`src/rtl/lv_owt_tx_ctrl_if.sv`:
```
// Request/status bundle between the LV register/ADC logic (master) and the OWT transmitter (slave).
// Carries the frame request, its cmd/data payload, and busy/ack/line status back from the transmitter.
interface lv_owt_tx_ctrl_if #(
  parameter int OWT_CMD_BIT_NUM  = 8,
  parameter int OWT_ADCD_BIT_NUM = 10
) ();
  logic                        i_owt_tx_req;
  logic [OWT_CMD_BIT_NUM-1:0]  i_owt_tx_cmd;
  logic [OWT_ADCD_BIT_NUM-1:0] i_owt_tx_data;
  logic                        o_owt_tx_busy;
  logic                        o_owt_tx_ack;
  logic                        o_lv_hv_owt_tx;

  modport master (
    output i_owt_tx_req, i_owt_tx_cmd, i_owt_tx_data,
    input  o_owt_tx_busy, o_owt_tx_ack, o_lv_hv_owt_tx
  );

  modport slave (
    input  i_owt_tx_req, i_owt_tx_cmd, i_owt_tx_data,
    output o_owt_tx_busy, o_owt_tx_ack, o_lv_hv_owt_tx
  );
endinterface

```
`src/rtl/lv_owt_tx_ctrl.sv`:
```
// OWT transmitter: serialises one cmd/data word as a Manchester frame; line starts the cycle after acceptance.
// Requests are sampled only in IDLE; requests while busy are dropped, not queued.
module lv_owt_tx_ctrl #(
  parameter int OWT_EXT_CYC_NUM  = 8,
  parameter int OWT_SYNC_BIT_NUM = 12,
  parameter int OWT_TAIL_BIT_NUM = 4,
  parameter int OWT_CMD_BIT_NUM  = 8,
  parameter int OWT_DATA_BIT_NUM = 8,
  parameter int OWT_ADCD_BIT_NUM = 10,
  parameter int OWT_CRC_BIT_NUM  = 8,
  parameter int OWT_GAP_CHIP_NUM = 4
) (
  input logic             i_clk,
  input logic             i_rst,
  lv_owt_tx_ctrl_if.slave owt
);
  typedef enum logic [2:0] {
    IDLE, SYNC_HEAD, SYNC_TAIL, CMD, DATA, CRC, END_TAIL, GAP
  } state_t;

  localparam int CHIP_W = (OWT_EXT_CYC_NUM > 1) ? $clog2(OWT_EXT_CYC_NUM) : 1;
  localparam int BIT_W  = 8;
  localparam logic [BIT_W-1:0]           DATA_SH  = BIT_W'(OWT_ADCD_BIT_NUM - OWT_DATA_BIT_NUM);
  localparam logic [OWT_CRC_BIT_NUM-1:0] CRC_POLY = OWT_CRC_BIT_NUM'('h07);

  state_t                      state_q, state_d, next_field;
  logic [CHIP_W-1:0]           chip_cnt, chip_d;
  logic                        half_q, half_d;
  logic [BIT_W-1:0]            bit_cnt, bit_d, field_len;
  logic [OWT_CMD_BIT_NUM-1:0]  cmd_q;
  logic [OWT_ADCD_BIT_NUM-1:0] data_q;
  logic                        adc_len_q;
  logic [OWT_CRC_BIT_NUM-1:0]  crc_q, crc_next;
  logic                        line_q, line_d;
  logic                        chip_end, manch, sym_step, field_last, crc_in, crc_upd, accept;

  // Bit b (MSB first) of the Manchester field s; left-justify the field and take its top bit.
  function automatic logic sym_bit(input state_t s, input logic [BIT_W-1:0] b);
    logic [OWT_CMD_BIT_NUM-1:0]  c;
    logic [OWT_ADCD_BIT_NUM-1:0] d;
    logic [OWT_CRC_BIT_NUM-1:0]  r;
    logic [BIT_W-1:0]            sh;
    sh = adc_len_q ? b : b + DATA_SH;
    c  = cmd_q << b;
    d  = data_q << sh;
    r  = crc_q << b;
    case (s)
      CMD:     return c[OWT_CMD_BIT_NUM-1];
      DATA:    return d[OWT_ADCD_BIT_NUM-1];
      CRC:     return r[OWT_CRC_BIT_NUM-1];
      default: return 1'b0;
    endcase
  endfunction

  assign chip_end   = (chip_cnt == CHIP_W'(OWT_EXT_CYC_NUM - 1));
  assign sym_step   = chip_end & (half_q | ~manch);
  assign field_last = (bit_cnt == field_len - 1'b1);
  assign accept     = (state_q == IDLE) && owt.i_owt_tx_req;

  always_comb begin
    field_len  = '0;
    next_field = IDLE;
    manch      = 1'b0;
    case (state_q)
      SYNC_HEAD: begin field_len = BIT_W'(OWT_SYNC_BIT_NUM); next_field = SYNC_TAIL; manch = 1'b1; end
      SYNC_TAIL: begin field_len = BIT_W'(OWT_TAIL_BIT_NUM); next_field = CMD;                      end
      CMD:       begin field_len = BIT_W'(OWT_CMD_BIT_NUM);  next_field = DATA;      manch = 1'b1; end
      DATA: begin
        field_len  = adc_len_q ? BIT_W'(OWT_ADCD_BIT_NUM) : BIT_W'(OWT_DATA_BIT_NUM);
        next_field = CRC;
        manch      = 1'b1;
      end
      CRC:       begin field_len = BIT_W'(OWT_CRC_BIT_NUM);  next_field = END_TAIL;  manch = 1'b1; end
      END_TAIL:  begin field_len = BIT_W'(OWT_TAIL_BIT_NUM); next_field = GAP;                      end
      GAP:       begin field_len = BIT_W'(OWT_GAP_CHIP_NUM); next_field = IDLE;                     end
      default:   ;
    endcase
  end

  always_comb begin
    state_d = state_q;
    chip_d  = chip_cnt;
    half_d  = half_q;
    bit_d   = bit_cnt;
    case (state_q)
      IDLE: if (owt.i_owt_tx_req) state_d = SYNC_HEAD;
      SYNC_HEAD, SYNC_TAIL, CMD, DATA, CRC, END_TAIL, GAP: begin
        chip_d = chip_end ? '0 : chip_cnt + 1'b1;
        half_d = half_q ^ chip_end;
        if (sym_step) begin
          if (field_last) begin
            state_d = next_field;
            bit_d   = '0;
            half_d  = 1'b0;
          end else begin
            bit_d = bit_cnt + 1'b1;
          end
        end
      end
      default: begin
        state_d = IDLE;
        chip_d  = '0;
        half_d  = 1'b0;
        bit_d   = '0;
      end
    endcase
  end

  // Line is registered from next-cycle state so each chip level lands exactly on its first cycle.
  always_comb begin
    line_d = 1'b0;
    case (state_d)
      SYNC_HEAD, CMD, DATA, CRC: line_d = ~(sym_bit(state_d, bit_d) ^ half_d);
      SYNC_TAIL, END_TAIL:       line_d = (bit_d < BIT_W'(OWT_TAIL_BIT_NUM / 2));
      default:                   line_d = 1'b0;
    endcase
  end

  assign crc_in   = sym_bit(state_q, bit_cnt);
  assign crc_upd  = ((state_q == CMD) || (state_q == DATA)) && (chip_cnt == '0) && !half_q;
  assign crc_next = {crc_q[OWT_CRC_BIT_NUM-2:0], 1'b0} ^
                    ((crc_q[OWT_CRC_BIT_NUM-1] ^ crc_in) ? CRC_POLY : '0);

  always_ff @(posedge i_clk) begin
    if (i_rst) begin
      state_q   <= IDLE;
      chip_cnt  <= '0;
      half_q    <= 1'b0;
      bit_cnt   <= '0;
      cmd_q     <= '0;
      data_q    <= '0;
      adc_len_q <= 1'b0;
      crc_q     <= '0;
      line_q    <= 1'b0;
    end else begin
      state_q  <= state_d;
      chip_cnt <= chip_d;
      half_q   <= half_d;
      bit_cnt  <= bit_d;
      line_q   <= line_d;
      if (accept) begin
        cmd_q     <= owt.i_owt_tx_cmd;
        data_q    <= owt.i_owt_tx_data;
        adc_len_q <= !owt.i_owt_tx_cmd[OWT_CMD_BIT_NUM-1] &&
                     (owt.i_owt_tx_cmd[OWT_CMD_BIT_NUM-2:0] == (OWT_CMD_BIT_NUM-1)'('h1f));
        crc_q     <= '0;
      end else if (crc_upd) begin
        crc_q <= crc_next;
      end
    end
  end

  assign owt.o_lv_hv_owt_tx = line_q;
  assign owt.o_owt_tx_busy  = (state_q != IDLE);
  assign owt.o_owt_tx_ack   = (state_q == GAP) && chip_end && field_last;
endmodule

```
`src/flat_wrapper.sv`:
```
// flat-port wrapper written by rule: the top's interface ports become plain ports
module lv_owt_tx_ctrl_flat 
#(
  parameter int OWT_EXT_CYC_NUM  = 8,
  parameter int OWT_SYNC_BIT_NUM = 12,
  parameter int OWT_TAIL_BIT_NUM = 4,
  parameter int OWT_CMD_BIT_NUM  = 8,
  parameter int OWT_DATA_BIT_NUM = 8,
  parameter int OWT_ADCD_BIT_NUM = 10,
  parameter int OWT_CRC_BIT_NUM  = 8,
  parameter int OWT_GAP_CHIP_NUM = 4
)
  (i_clk, i_rst, owt_i_owt_tx_req, owt_i_owt_tx_cmd, owt_i_owt_tx_data, owt_o_owt_tx_busy, owt_o_owt_tx_ack, owt_o_lv_hv_owt_tx);
  lv_owt_tx_ctrl_if #(.OWT_CMD_BIT_NUM(OWT_CMD_BIT_NUM), .OWT_ADCD_BIT_NUM(OWT_ADCD_BIT_NUM)) owt_i ();
  input logic i_clk;
  input logic i_rst;
  input wire logic [$bits(owt_i.i_owt_tx_req)-1:0] owt_i_owt_tx_req;
  input wire logic [$bits(owt_i.i_owt_tx_cmd)-1:0] owt_i_owt_tx_cmd;
  input wire logic [$bits(owt_i.i_owt_tx_data)-1:0] owt_i_owt_tx_data;
  output wire logic [$bits(owt_i.o_owt_tx_busy)-1:0] owt_o_owt_tx_busy;
  output wire logic [$bits(owt_i.o_owt_tx_ack)-1:0] owt_o_owt_tx_ack;
  output wire logic [$bits(owt_i.o_lv_hv_owt_tx)-1:0] owt_o_lv_hv_owt_tx;
  assign owt_i.i_owt_tx_req = owt_i_owt_tx_req;
  assign owt_i.i_owt_tx_cmd = owt_i_owt_tx_cmd;
  assign owt_i.i_owt_tx_data = owt_i_owt_tx_data;
  assign owt_o_owt_tx_busy = owt_i.o_owt_tx_busy;
  assign owt_o_owt_tx_ack = owt_i.o_owt_tx_ack;
  assign owt_o_lv_hv_owt_tx = owt_i.o_lv_hv_owt_tx;
  lv_owt_tx_ctrl #(.OWT_EXT_CYC_NUM(OWT_EXT_CYC_NUM), .OWT_SYNC_BIT_NUM(OWT_SYNC_BIT_NUM), .OWT_TAIL_BIT_NUM(OWT_TAIL_BIT_NUM), .OWT_CMD_BIT_NUM(OWT_CMD_BIT_NUM), .OWT_DATA_BIT_NUM(OWT_DATA_BIT_NUM), .OWT_ADCD_BIT_NUM(OWT_ADCD_BIT_NUM), .OWT_CRC_BIT_NUM(OWT_CRC_BIT_NUM), .OWT_GAP_CHIP_NUM(OWT_GAP_CHIP_NUM)) u_core (.i_clk(i_clk), .i_rst(i_rst), .owt(owt_i));
endmodule
```
`config.mk`:
```
export PLATFORM = asap7
export DESIGN_NAME = lv_owt_tx_ctrl_flat
export DESIGN_NICKNAME = d
export VERILOG_FILES = /design/src/rtl/lv_owt_tx_ctrl_if.sv /design/src/rtl/lv_owt_tx_ctrl.sv /design/src/flat_wrapper.sv
export SDC_FILE = /design/constraint.sdc
export NUM_CORES = 1
export LEC_CHECK = 0
export BUFFER_PORTS_ARGS = -buffer_cell BUFx2_ASAP7_75t_R
export CAP_MARGIN = 10
export CELL_PAD_IN_SITES_DETAIL_PLACEMENT = 1
export CELL_PAD_IN_SITES_GLOBAL_PLACEMENT = 1
export CORE_ASPECT_RATIO = 1.25
export CORE_UTILIZATION = 30
export CORNER = TC
export CTS_CLUSTER_SIZE = 40
export DETAILED_ROUTE_END_ITERATION = 8
export HOLD_SLACK_MARGIN = 15.0
export PLACE_DENSITY = 0.56
export SLEW_MARGIN = 30
export SYNTH_ARGS = -nofsm -noshare
export SYNTH_HDL_FRONTEND = slang
export SYNTH_SLANG_ARGS = --single-unit
```
`constraint.sdc`:
```
# times in ps, capacitances in fF
create_clock -name i_clk -period 535 [get_ports i_clk]
set_input_delay 107 -clock i_clk [delete_from_list [all_inputs] [get_ports i_clk]]
set_output_delay 107 -clock i_clk [all_outputs]
set_load 10 [all_outputs]
```
Word-level counts from Yosys, hierarchy flattened
Cells that the tools add are included.
Widths: inputs -> output; s select.

word-level totals
  register bits = 43
  bits of input ports = 21
  output and inout bits = 3
  logic and storage cells = 86

cells by class
  add/subtract/negate cells = 5
  magnitude comparators = 1
  equal/unequal tests = 16
  shifts and indexed selects = 6
  mux-type cells = 22
  bitwise gates (word level) = 8
  reductions and logical operators = 19

operator list
  kind                 number
  $mux 8               5
  $pmux 8 s4           1
  $shl 8x8->8          4
  $eq 3x3->1 const B   8
  $shl 10x8->10        2
  $pmux 3 s6           1
  $add 8x2->8 const B  2
  $mux 3               5
  $eq 3x2->1 const B   4
  $add 8x1->8 const B  1
  $eq 8x8->1           1
  $lt 8x2->1 const B   1
  $reduce_or 4->1      2
  $sub 8x1->8 const B  1
  $xor 8x8->8          1
  $eq 7x5->1 const B   1
  $reduce_or 7->1      1
  $eq 3x1->1 const B   2
  $logic_and 1x1->1    6
  $logic_not 3->1      2
  $pmux 1 s3           2
  $pmux 3 s2           1
  $reduce_or 2->1      3
  $mux 1               5
  other kinds (11)     15

Longest topological paths before layout
Gate-level depths: netlist of the first run.

  depth after elaboration = 16
  gate-level depth with buffers = 15
  gate-level depth less buffers = 12

Worst setup path before layout of the first run
Ideal clock, no wire load.

  path kind = register to register
  from = reg u_core.bit_cnt[5]
  to = reg u_core.line_q, in the netlist u_core.owt.o_lv_hv_owt_tx
  library setup time = 21.5 ps
  data arrival time = 442.1 ps
  required time = 513.5 ps
  path slack = 71.4 ps
  stages on the path, launching flop included = 14
  buffers on the path = 1
  clock period less this slack = 463.6 ps
  cells stage by stage = DFFHQNx1 > OR4x1 > AO21x1 > AND4x1 > OR4x1 > OR4x1 > BUFx6f > AO21x2 > AO21x1 > OA211x2 > AO211x2 > AO221x1 > AO21x1 > NAND3x1

between the ends
  cells in the longest elaborated chain, start to end = 12
  elaborated cells between the ends (all ways) = 30
  classes of those cells = 2 x add/sub; 1 x order compare; 7 x eq/ne; 3 x shift; 13 x mux; 2 x bitwise; 2 x reduce/logical

RTL lines
  element                                    RTL line                                    text
  start: declaration                         lv_owt_tx_ctrl.sv:29                        logic [BIT_W-1:0] bit_cnt, bit_d, field_len;
  start signal: assignment                   lv_owt_tx_ctrl.sv:139                       bit_cnt <= bit_d;
  $add 8x1->8 or $eq 8x8->1 (tied branches)  lv_owt_tx_ctrl.sv:96, lv_owt_tx_ctrl.sv:57
  $mux 8                                     lv_owt_tx_ctrl.sv:91                        if (field_last) begin
  $mux 8                                     lv_owt_tx_ctrl.sv:90                        if (sym_step) begin
  $mux 8                                     lv_owt_tx_ctrl.sv:85                        case (state_q)
  $add 8x2->8                                lv_owt_tx_ctrl.sv:43                        sh = adc_len_q ? b : b + DATA_SH;
  $mux 8                                     lv_owt_tx_ctrl.sv:43
  $shl 10x8->10                              lv_owt_tx_ctrl.sv:45                        d = data_q << sh;
  $pmux 1 s3                                 lv_owt_tx_ctrl.sv:47                        case (s)
  $mux 1                                     lv_owt_tx_ctrl.sv:112                       case (state_d)
  $xor 1x1->1                                lv_owt_tx_ctrl.sv:113                       SYNC_HEAD, CMD, DATA, CRC: line_d = ~(sym_bit(state_d, bit_d) ^ half_d);
  $not 1->1                                  lv_owt_tx_ctrl.sv:113
  $pmux 1 s2 (*)                             lv_owt_tx_ctrl.sv:112
  end signal: assignment                     lv_owt_tx_ctrl.sv:140                       line_q <= line_d;
  end: declaration                           lv_owt_tx_ctrl.sv:34                        logic line_q, line_d;

Mark *: on every way between the ends. The rest lies on a longest branch, timed or not. The select of a mux whose other input is x is not followed.
A chain may end at the register's enable or synchronous reset.

Worst setup path in the final report of the first run
  from = reg u_core.state_q[2]
  to = reg u_core.line_q, in the netlist u_core.owt.o_lv_hv_owt_tx

between the ends
  cells in the longest elaborated chain, start to end = 16
  elaborated cells between the ends (all ways) = 49
  classes of those cells = 2 x add/sub; 1 x order compare; 14 x eq/ne; 3 x shift; 17 x mux; 5 x bitwise; 7 x reduce/logical

RTL lines
  element                                                  RTL line                                    text
  start: declaration                                       lv_owt_tx_ctrl.sv:26                        state_t state_q, state_d, next_field;
  start signal: assignment                                 lv_owt_tx_ctrl.sv:136                       state_q <= state_d;
  $eq 3x2->1, or another cell as far along                 lv_owt_tx_ctrl.sv:64, lv_owt_tx_ctrl.sv:85
  $reduce_or 3->1 (no line), or another cell as far along  --
  $pmux 8 s4 or $mux 1 (tied branches)                     lv_owt_tx_ctrl.sv:64                        case (state_q)
  $sub 8x1->8 or $not 1->1 (tied branches)                 lv_owt_tx_ctrl.sv:57, lv_owt_tx_ctrl.sv:56
  $eq 8x8->1 or $or 1x1->1 (tied branches)                 lv_owt_tx_ctrl.sv:57, lv_owt_tx_ctrl.sv:56
  $mux 8 or $and 1x1->1 (tied branches)                    lv_owt_tx_ctrl.sv:91, lv_owt_tx_ctrl.sv:56
  $mux 8                                                   lv_owt_tx_ctrl.sv:90
  $mux 8                                                   lv_owt_tx_ctrl.sv:85
  $add 8x2->8                                              lv_owt_tx_ctrl.sv:43
  $mux 8                                                   lv_owt_tx_ctrl.sv:43
  $shl 10x8->10                                            lv_owt_tx_ctrl.sv:45
  $pmux 1 s3                                               lv_owt_tx_ctrl.sv:47
  $mux 1                                                   lv_owt_tx_ctrl.sv:112
  $xor 1x1->1                                              lv_owt_tx_ctrl.sv:113
  $not 1->1                                                lv_owt_tx_ctrl.sv:113
  $pmux 1 s2 (*)                                           lv_owt_tx_ctrl.sv:112

Marks and branches as above.

==> results of run 1 <==
-- final cells by class --
| cell class | count | share of cell area, % |
|---|---|---|
| flip-flops and latches | 43 | 24.6 |
| inverters | 36 | 3.12 |
| clock buffers | 8 | 2.40 |
| repair buffers | 39 | 6.27 |
| multi-input cells | 282 | 57.9 |
| well taps | 100 | 5.72 |
-- state kept, by name (all words and copies together), names as in the netlist --
name,flops
u_core.chip_cnt,3
u_core.adc_len_q,1
u_core.owt.o_lv_hv_owt_tx,1
u_core.half_q,1
u_core.cmd_q,8
u_core.crc_q,8
u_core.data_q,10
u_core.bit_cnt,8
u_core.state_q,3
-- through the flow --
stage	cells	setup WS, ps	hold slack, ps	power [W]
4_1_cts	508	26.8	65.1	0.000218
2_1_floorplan	384	71.4	67.0	0.000133
6_report	508	27.1	65.5	0.000217
5_1_grt	508	6.84	64.3	0.000223
3_3_place_gp	498	32.3	69.0	0.000140
3_5_place_dp	500	28.6	69.7	0.000141
-- power groups by stage --
stage / combinational, W / sequential (W) / clock [W]
final: 0.0000329 / 0.000104 / 0.0000797
after global routing: 0.0000347 / 0.000104 / 0.0000838
after CTS: 0.0000332 / 0.000104 / 0.0000808
after detailed placement: 0.0000330 / 0.000108 / 0
after global placement: 0.0000322 / 0.000108 / 0
after floorplan: 0.0000269 / 0.000106 / 0
-- how the worst max path moves through the flow --
stage,startpoint,end,slack (ps),depth (start not counted)
global placement,u_core.state_q[0],u_core.owt.o_lv_hv_owt_tx,32,12
CTS,u_core.state_q[0],owt_o_owt_tx_ack,27,9
finish,u_core.state_q[2],u_core.owt.o_lv_hv_owt_tx,27,12
detailed placement,u_core.state_q[0],u_core.owt.o_lv_hv_owt_tx,29,12
floorplan,u_core.bit_cnt[5],u_core.owt.o_lv_hv_owt_tx,71,13
global route,u_core.state_q[0],owt_o_owt_tx_ack,7,9
-- cells in the mapped netlist (all sizes together), types with 2 or more instances --
cell,count
XNOR2,13
AO21,26
NAND3,4
OR2,12
AOI21,4
AO32,2
NOR3,2
OR3,23
OA21,5
OA211,43
BUF,23
NAND2,50
AND4,8
OA22,3
AOI211,2
DFFHQN,43
OAI21,6
OR5,2
AO221,4
INV,36
XOR2,5
AND3,21
NOR2,11
AND2,22
OR4,9
-- layer usage --
metal,part of all wire [%],wire [um]
M5,1.3,14
M2,42,461
M7,0,0
M4,4.0,44
M6,0,0
M3,52,569
-- worst max-delay path, delay by kind of cell, from the launching register on --
kind / cells / cell delay, ps
buf+inv: 1 / 25
simple gates: 7 / 281
compound gates: 4 / 102
flops: 1 / 82
-- cells by family (layout without fill, tap and decap cells) --
family | count (synthesis) | in the layout | share of synthesized area [%]
AOI/OAI and AO/OA | 99 | 99 | 24.7
xor gates and xnor gates | 18 | 18 | 6.34
buffers and inverters | 59 | 83 | 8.13
and+or+nand+nor | 164 | 164 | 33.1
DFF | 43 | 43 | 27.4
adders and majority gates | 1 | 1 | 0.287
-- placed cells by master, fill, tap and decap left out, types with 14 or more instances in the layout --
cell      synthesis  final
NAND2x1          50     50
OA211x2          43     43
DFFHQNx1         43     43
INVx1            35     35
AO21x1           25     25
BUFx2            13     24
OR3x1            23     23
AND2x2           22     22
AND3x1           21     21
BUFx3             2     14
==> metrics, run 1 <==
Worst slew margin 56.9%; H-tree depth 2; Async SR Flop Fraction 0%; Syn Nets 405; Die ar. 206 um2; gr ovfl total 0; CP required 581 ps; drt pass-1 iters 3; switching share of power 25.1%; Antenna Diode Count 0; worst hold path type in2reg; CP Class reg2reg; Avg Inst Size Synth 0.119 um2; CP Max Fanout 10; ratio of final minimum period to clock period 94.9%; Layout area overhead 11.4%; M2 Track Usage GR 15.0%; crit-path cells INVx2, OR3x1, AND4x1, OR4x1, OR4x1, NAND2x1, AND2x2, OAI21x1, OA211x2, AO21x1, AO21x1, NAND3x1; CTS max path bufs 2; worst skew pair latency 59 ps; Sequential Power Share 48.0%; Synth Flop Type DFFHQNx1; Reg area 12.5 um2; final core utilization 34.3%; die width 13.0 um; Core Region 149 um2; Synth Register Bits 43; setup_tns 0 ps; via/cell ratio 6.79; global route hottest layer M2; largest incremental delay on the critical path 82 ps; Initial Util 30.8%; flop2flop setup slack 27 ps; Multi-input gate area 29.5 um2; GR Util All Layers 6.71%; hold path endpoint u_core.bit_cnt[7]; hold depth 2; Power Internal 0.000162 W; Max IR drop VDD 1.77 mV; arrival time worst endpoint 554 ps; CTS Buf Count 5; port bufs 23; Psw 0.0000544 W; critical path launch point type register; part of the power in the clock network 36.8%; routed wire length 1090 um; hold_sp i_rst; HPWL after DPL 860 um; Nets 428; # DRC 0; vias in the first global route 3404; M4 Use GR 1.40%; FILL cells 893; Max-Cap Viols 0; io pins 24; Cell variety after synth 39; hold buffers post-CTS 0; share of cells above drive strength 1 37.7%; Worst R2R Start u_core.state_q[2]; reg-to-reg endpoint u_core.owt.o_lv_hv_owt_tx; gpl congestion 0.552; Layout Skew 3.53 ps; fin area 50.9 um2; Crit-path slowest cell DFFHQNx1; Synth Instances 384; clock sinks 43; Synth Cell Area 45.7 um2; synth top area cells DFFHQNx1, OA211x2, NAND2x1; status finished clean; std cell rows 50; first-pass GRT wire length 1750 um; worst r2r path cells 12; # resized after CTS 0; antenna viol nets, final 0; Clock Pin Slew Worst Setup and Hold Paths 27 ps; FMAX 1.97 GHz; final hold viol count 0; Leak Pwr 48.3 nW; min cycle time layout 508 ps; RSZ-0062 raised after global routing false; Syn. warnings 1; die height 15.8 um; setup violators final 0; area leader, netlist DFFHQNx1; M3 Use GR 14.5%; CTS tree built; routed vias 3449; Yosys top cell area share 27.4%; Worst-Margin Slew 138 ps; Iter 0 DRT Violations 65; area post-placement 49.7 um2; Pins Over Slew Limit 0; routed length per placed instance 2.15 um; crit end category register; PD cells 4250 nW/um2; Seq/Total Area, Yosys 27.4%; largest net degree at the start of global routing 23; CTS root buffer BUFx4; post-CTS setup buffer count 0; Comb pwr share 15.2%
Note: power is estimated with default switching activity, not from simulation.
==> run 2, diff against run 1 <==
--- a/config.mk
+++ b/config.mk
@@ -7,15 +7,14 @@
 export LEC_CHECK = 0
 export BUFFER_PORTS_ARGS = -buffer_cell BUFx2_ASAP7_75t_R
 export CAP_MARGIN = 10
-export CELL_PAD_IN_SITES_DETAIL_PLACEMENT = 1
-export CELL_PAD_IN_SITES_GLOBAL_PLACEMENT = 1
 export CORE_ASPECT_RATIO = 1.25
 export CORE_UTILIZATION = 30
 export CORNER = TC
 export CTS_CLUSTER_SIZE = 40
 export DETAILED_ROUTE_END_ITERATION = 8
 export HOLD_SLACK_MARGIN = 15.0
-export PLACE_DENSITY = 0.56
+export PLACE_DENSITY = 0.47
+export SETUP_SLACK_MARGIN = 20.0
 export SLEW_MARGIN = 30
 export SYNTH_ARGS = -nofsm -noshare
 export SYNTH_HDL_FRONTEND = slang
==> run 2 against run 1 <==
Net effect: sequential share of layout area is essentially flat; core utilization grew 0.078 points; total power shrank 0.67%; combinational power is essentially flat; largest cell class unchanged; largest power group unchanged; highest routed layer unchanged.
==> metrics, run 2 (same netlist as run 1, synthesis figures left out) <==
M4 routed WL 57 um; post-CTS setup buffer count 0; routed length per placed instance 2.01 um; Max-Cap Viols 0; hold buffers post-CTS 0; status finished clean; setup violators final 0; H-tree depth 2; antenna viol nets, final 0; final hold slack 66.5 ps; routed length on M2 432 um; largest net degree at the start of global routing 34; most common cell after layout, fill and taps aside NAND2x1; gpl congestion 0.545; final hold viol count 0; routed wire length 1020 um; std cell rows 50; part of the power in the clock network 36.6%; CP Max Fanout 10; Worst-Margin Slew 197 ps; clock sinks 43; die width 13.0 um; Layout area overhead 11.6%; most frequent cells in the layout NAND2x1, OA211x2, DFFHQNx1; HPWL after DPL 796 um; Nets 429; Post-Layout Cell Count 509; Power Internal 0.000162 W; GR Util All Layers 6.35%; hold depth 2; drt pass-1 iters 4; critical path launch point type register; port bufs 23; via/cell ratio 6.69; ratio of final minimum period to clock period 93.8%; switching share of power 24.6%; worst r2r path cells 12; CTS tree built; worst skew pair latency 59 ps; gr ovfl total 0; # DRC 0; Clock Pin Slew Worst Setup and Hold Paths 25 ps; Layout Skew 3.59 ps; Leak Pwr 48.7 nW; RSZ-0062 raised after global routing false; Die ar. 206 um2; M3 routed WL 520 um; Iter 0 DRT Violations 87; max reg flops 10; Antenna Diode Count 0; CTS root buffer BUFx4; min cycle time layout 502 ps; share of cells above drive strength 1 38.1%; Max IR drop VDD 1.94 mV; FMAX 1.99 GHz; CTS Buf Count 5; CTS max path bufs 2; crit end category register; Initial Util 30.8%; Psw 0.0000530 W; first-pass GRT wire length 1630 um; die height 15.8 um; Comb pwr share 15.3%; vias in the first global route 3186; Worst slew margin 38.5%; CP required 583 ps; worst hold path type in2reg; cell count after placement 499; PD cells 4210 nW/um2; largest register by flop count u_core.data_q; setup_tns 0 ps; routed vias 3405; io pins 24; arrival time worst endpoint 549 ps; CP Class reg2reg; Sequential Power Share 48.1%; Core Region 149 um2; Pins Over Slew Limit 0
[run 2: cell types whose count changed in the layout (fill, tap and decap cells not counted), sizes merged]
cell,before,now
BUF,47,48
[run 2: final timing paths]
| kind | startpoint | end | slack [ps] |
|---|---|---|---|
| max | u_core.bit_cnt[6] | u_core.owt.o_lv_hv_owt_tx | 33 |
| min | i_rst | u_core.bit_cnt[7] | 66 |
| max reg2reg | u_core.bit_cnt[6] | u_core.owt.o_lv_hv_owt_tx | 33 |
| min reg2reg | u_core.chip_cnt[2] | u_core.chip_cnt[2] | 70 |
[run 2: final cells by class]
type                    instances  area (um2)
clock buffers                   8        1.22
fillers                       738        97.7
inverters                      36        1.59
multi-input cells             282        29.5
flip-flops and latches         43        12.6
well taps                     100        2.92
repair buffers                 40        3.30
[run 2: repair_timing]
item,CTS,global route
hold endpoints to repair,0,0
setup endpoints to repair,0,2
resized for setup,0,2
[run 2: critical path, stage by stage, from the launching register on]
cell      delay (ps)
DFFHQNx1          69
OR4x1             54
AO21x1            26
AND4x1            16
OR4x1             42
OR4x1             72
NAND2x1           59
AND2x2            35
OAI21x1           10
OA211x2           38
AO21x1            27
AO21x1            27
NAND3x1           12
[run 2: stage by stage]
stage / instance area, um2 / utilization [%] / worst slack, ps / total power (W)
floorplan: 45.7 / - / 71.4 / 0.000133
global placement: 49.5 / 33.3 / 28.0 / 0.000140
detailed placement: 49.5 / 33.3 / 25.5 / 0.000140
CTS: 50.7 / 34.1 / 22.4 / 0.000216
global route: 51.1 / 34.3 / 21.1 / 0.000221
finish: 51.1 / 34.3 / 33.4 / 0.000215
[run 2: layer usage]
layer / vias up / global-route usage [%] / part of all wire, %
M7: - / 0 / 0
M6: 0 / 0 / 0
M5: 0 / 1.37 / 1.4
M4: 10 / 1.85 / 5.6
M3: 119 / 13.1 / 51
M2: 1883 / 14.4 / 42
M1: 1393 / - / -
[run 2: power groups by stage]
stage / Combinational [W] / Sequential, W / Clock, W
after floorplan: 0.0000269 / 0.000106 / 0
after global placement: 0.0000325 / 0.000108 / 0
after detailed placement: 0.0000325 / 0.000108 / 0
after CTS: 0.0000326 / 0.000103 / 0.0000802
after global routing: 0.0000347 / 0.000104 / 0.0000827
final: 0.0000329 / 0.000103 / 0.0000787
==> run 3, diff against run 2 <==
--- a/config.mk
+++ b/config.mk
@@ -5,7 +5,7 @@
 export SDC_FILE = /design/constraint.sdc
 export NUM_CORES = 1
 export LEC_CHECK = 0
-export BUFFER_PORTS_ARGS = -buffer_cell BUFx2_ASAP7_75t_R
+export BUFFER_PORTS_ARGS = -buffer_cell BUFx4_ASAP7_75t_R
 export CAP_MARGIN = 10
 export CORE_ASPECT_RATIO = 1.25
 export CORE_UTILIZATION = 30
==> constraint.sdc (replaced) <==
# times in ps, capacitances in fF
create_clock -name i_clk -period 620 [get_ports i_clk]
set_input_delay 124 -clock i_clk [delete_from_list [all_inputs] [get_ports i_clk]]
set_output_delay 124 -clock i_clk [all_outputs]
set_load 10 [all_outputs]
==> run 3 against run 2 <==
Net effect: clock power shrank 34%; flip-flop and latch count is the same; non-clock buffer count shrank 9; first-iteration DRC count shrank 28%; register-to-register slack gained 34 ps; count of clock-buffer cells in the layout is the same; critical path depth shrank 1; final cell count shrank 1.8%; maximum frequency shrank 9.2%; largest cell class unchanged; largest power group unchanged.
==> metrics, run 3 (same netlist as run 1, synthesis figures left out) <==
Max IR drop VDD 1.06 mV; FMAX 1.81 GHz; first-pass GRT wire length 1620 um; RSZ-0062 raised after global routing false; io pins 24; final core utilization 34.0%; Layout area overhead 10.5%; Antenna Diode Count 0; most frequent cells in the layout NAND2x1, OA211x2, DFFHQNx1; GR Util All Layers 6.29%; Comb pwr share 17.0%; # resized after CTS 0; setup violators final 0; antenna viol nets, final 0; Multi-input gate area 29.5 um2; port bufs 23; hold buffers post-CTS 0; gr ovfl total 0; Iter 0 DRT Violations 63; clock sinks 43; std cell rows 50; largest register by flop count u_core.data_q; CTS max path bufs 2; Worst slew margin 51.9%; FILL cells 777; Worst-Margin Slew 154 ps; setup_tns 0 ps; min cycle time layout 552 ps; routed length on M2 445 um; Reg area 12.5 um2; Sequential Power Share 52.6%; Psw 0.0000438 W; die height 15.8 um; CP Class reg2reg; CP Max Fanout 15; post-CTS setup buffer count 0; CTS tree built; Initial Util 30.8%; Core Region 149 um2; Nets 420; Pins Over Slew Limit 0; # DRC 0; most common cell after layout, fill and taps aside NAND2x1; CTS Buf Count 5; CP required 667 ps; arrival time worst endpoint 599 ps; critical path launch point type register; ratio of final minimum period to clock period 89.1%; Layout Skew 5.10 ps; share of cells above drive strength 1 36.5%; gpl congestion 0.550; worst skew pair latency 59 ps; Clock Pin Slew Worst Setup and Hold Paths 28 ps; PD cells 3360 nW/um2; part of the power in the clock network 30.4%; routed vias 3413; crit end category register; routed length per placed instance 2.07 um; vias in the first global route 3127; die width 13.0 um; H-tree depth 2; drt pass-1 iters 4; M4 routed WL 50 um; Power Internal 0.000126 W; max reg flops 10; Leak Pwr 47.6 nW; final hold viol count 0; largest net degree at the start of global routing 34; routed wire length 1040 um; worst hold path type reg2reg; M3 routed WL 525 um; Max-Cap Viols 0; switching share of power 25.8%; status finished clean; HPWL after DPL 787 um; via/cell ratio 6.83; Die ar. 206 um2; CTS root buffer BUFx4
-- run 3: cell types whose count changed in the layout (fill, tap and decap cells not counted), sizes merged --
cell	delta
BUF	-9
-- run 3: critical path, cell delays in order, from the launching register on --
cell	delay, ps
DFFHQNx1	97
AND3x1	66
NOR2x1	24
OR4x1	48
OR4x1	83
NAND2x1	67
OR3x1	37
MAJx2	30
NAND2x1	9
AO221x1	35
AO21x1	26
NAND3x1	12
-- run 3: final timing paths --
kind                               endpoint  cells past startpoint  slack, ps                from
hold / removal           u_core.chip_cnt[2]                      2         70  u_core.chip_cnt[2]
setup / recovery  u_core.owt.o_lv_hv_owt_tx                     11         68   u_core.state_q[2]
hold reg to reg          u_core.chip_cnt[2]                      2         70  u_core.chip_cnt[2]
setup reg to reg  u_core.owt.o_lv_hv_owt_tx                     11         68   u_core.state_q[2]
-- run 3: final cells by class --
type                       count  area share, %
multi-input combinational    282           58.3
sequential                    43           24.8
clock buffer                   8           1.70
timing repair buffer          31           6.26
inverter                      36           3.14
tap                          100           5.77
-- run 3: through the flow --
step	instance area, um2	worst slack [ps]	instances	hold slack, ps	power, W
2_1_floorplan	45.7	156	384	67.0	0.000115
3_3_place_gp	49.4	79.7	490	69.4	0.000121
3_5_place_dp	49.4	71.8	490	69.6	0.000121
4_1_cts	50.3	73.6	498	69.9	0.000171
5_1_grt	50.5	49.3	500	73.1	0.000176
6_report	50.5	67.7	500	70.1	0.000170
-- run 3: per-layer routing --
metal  up-vias  GRT usage [%]  part of all wire (%)
M4          10           1.28                   4.8
M1        1376              -                     -
M7           -              0                     0
M2        1899           14.7                    43
M5           0           1.43                   1.4
M6           0              0                     0
M3         128           13.0                    51
-- run 3: power by group through the flow --
stage	Clock [W]	Sequential (W)	Combinational (W)
2_1_floorplan	0	0.0000919	0.0000232
3_3_place_gp	0	0.0000930	0.0000285
3_5_place_dp	0	0.0000930	0.0000285
4_1_cts	0.0000532	0.0000896	0.0000286
5_1_grt	0.0000555	0.0000898	0.0000305
6_report	0.0000516	0.0000895	0.0000289
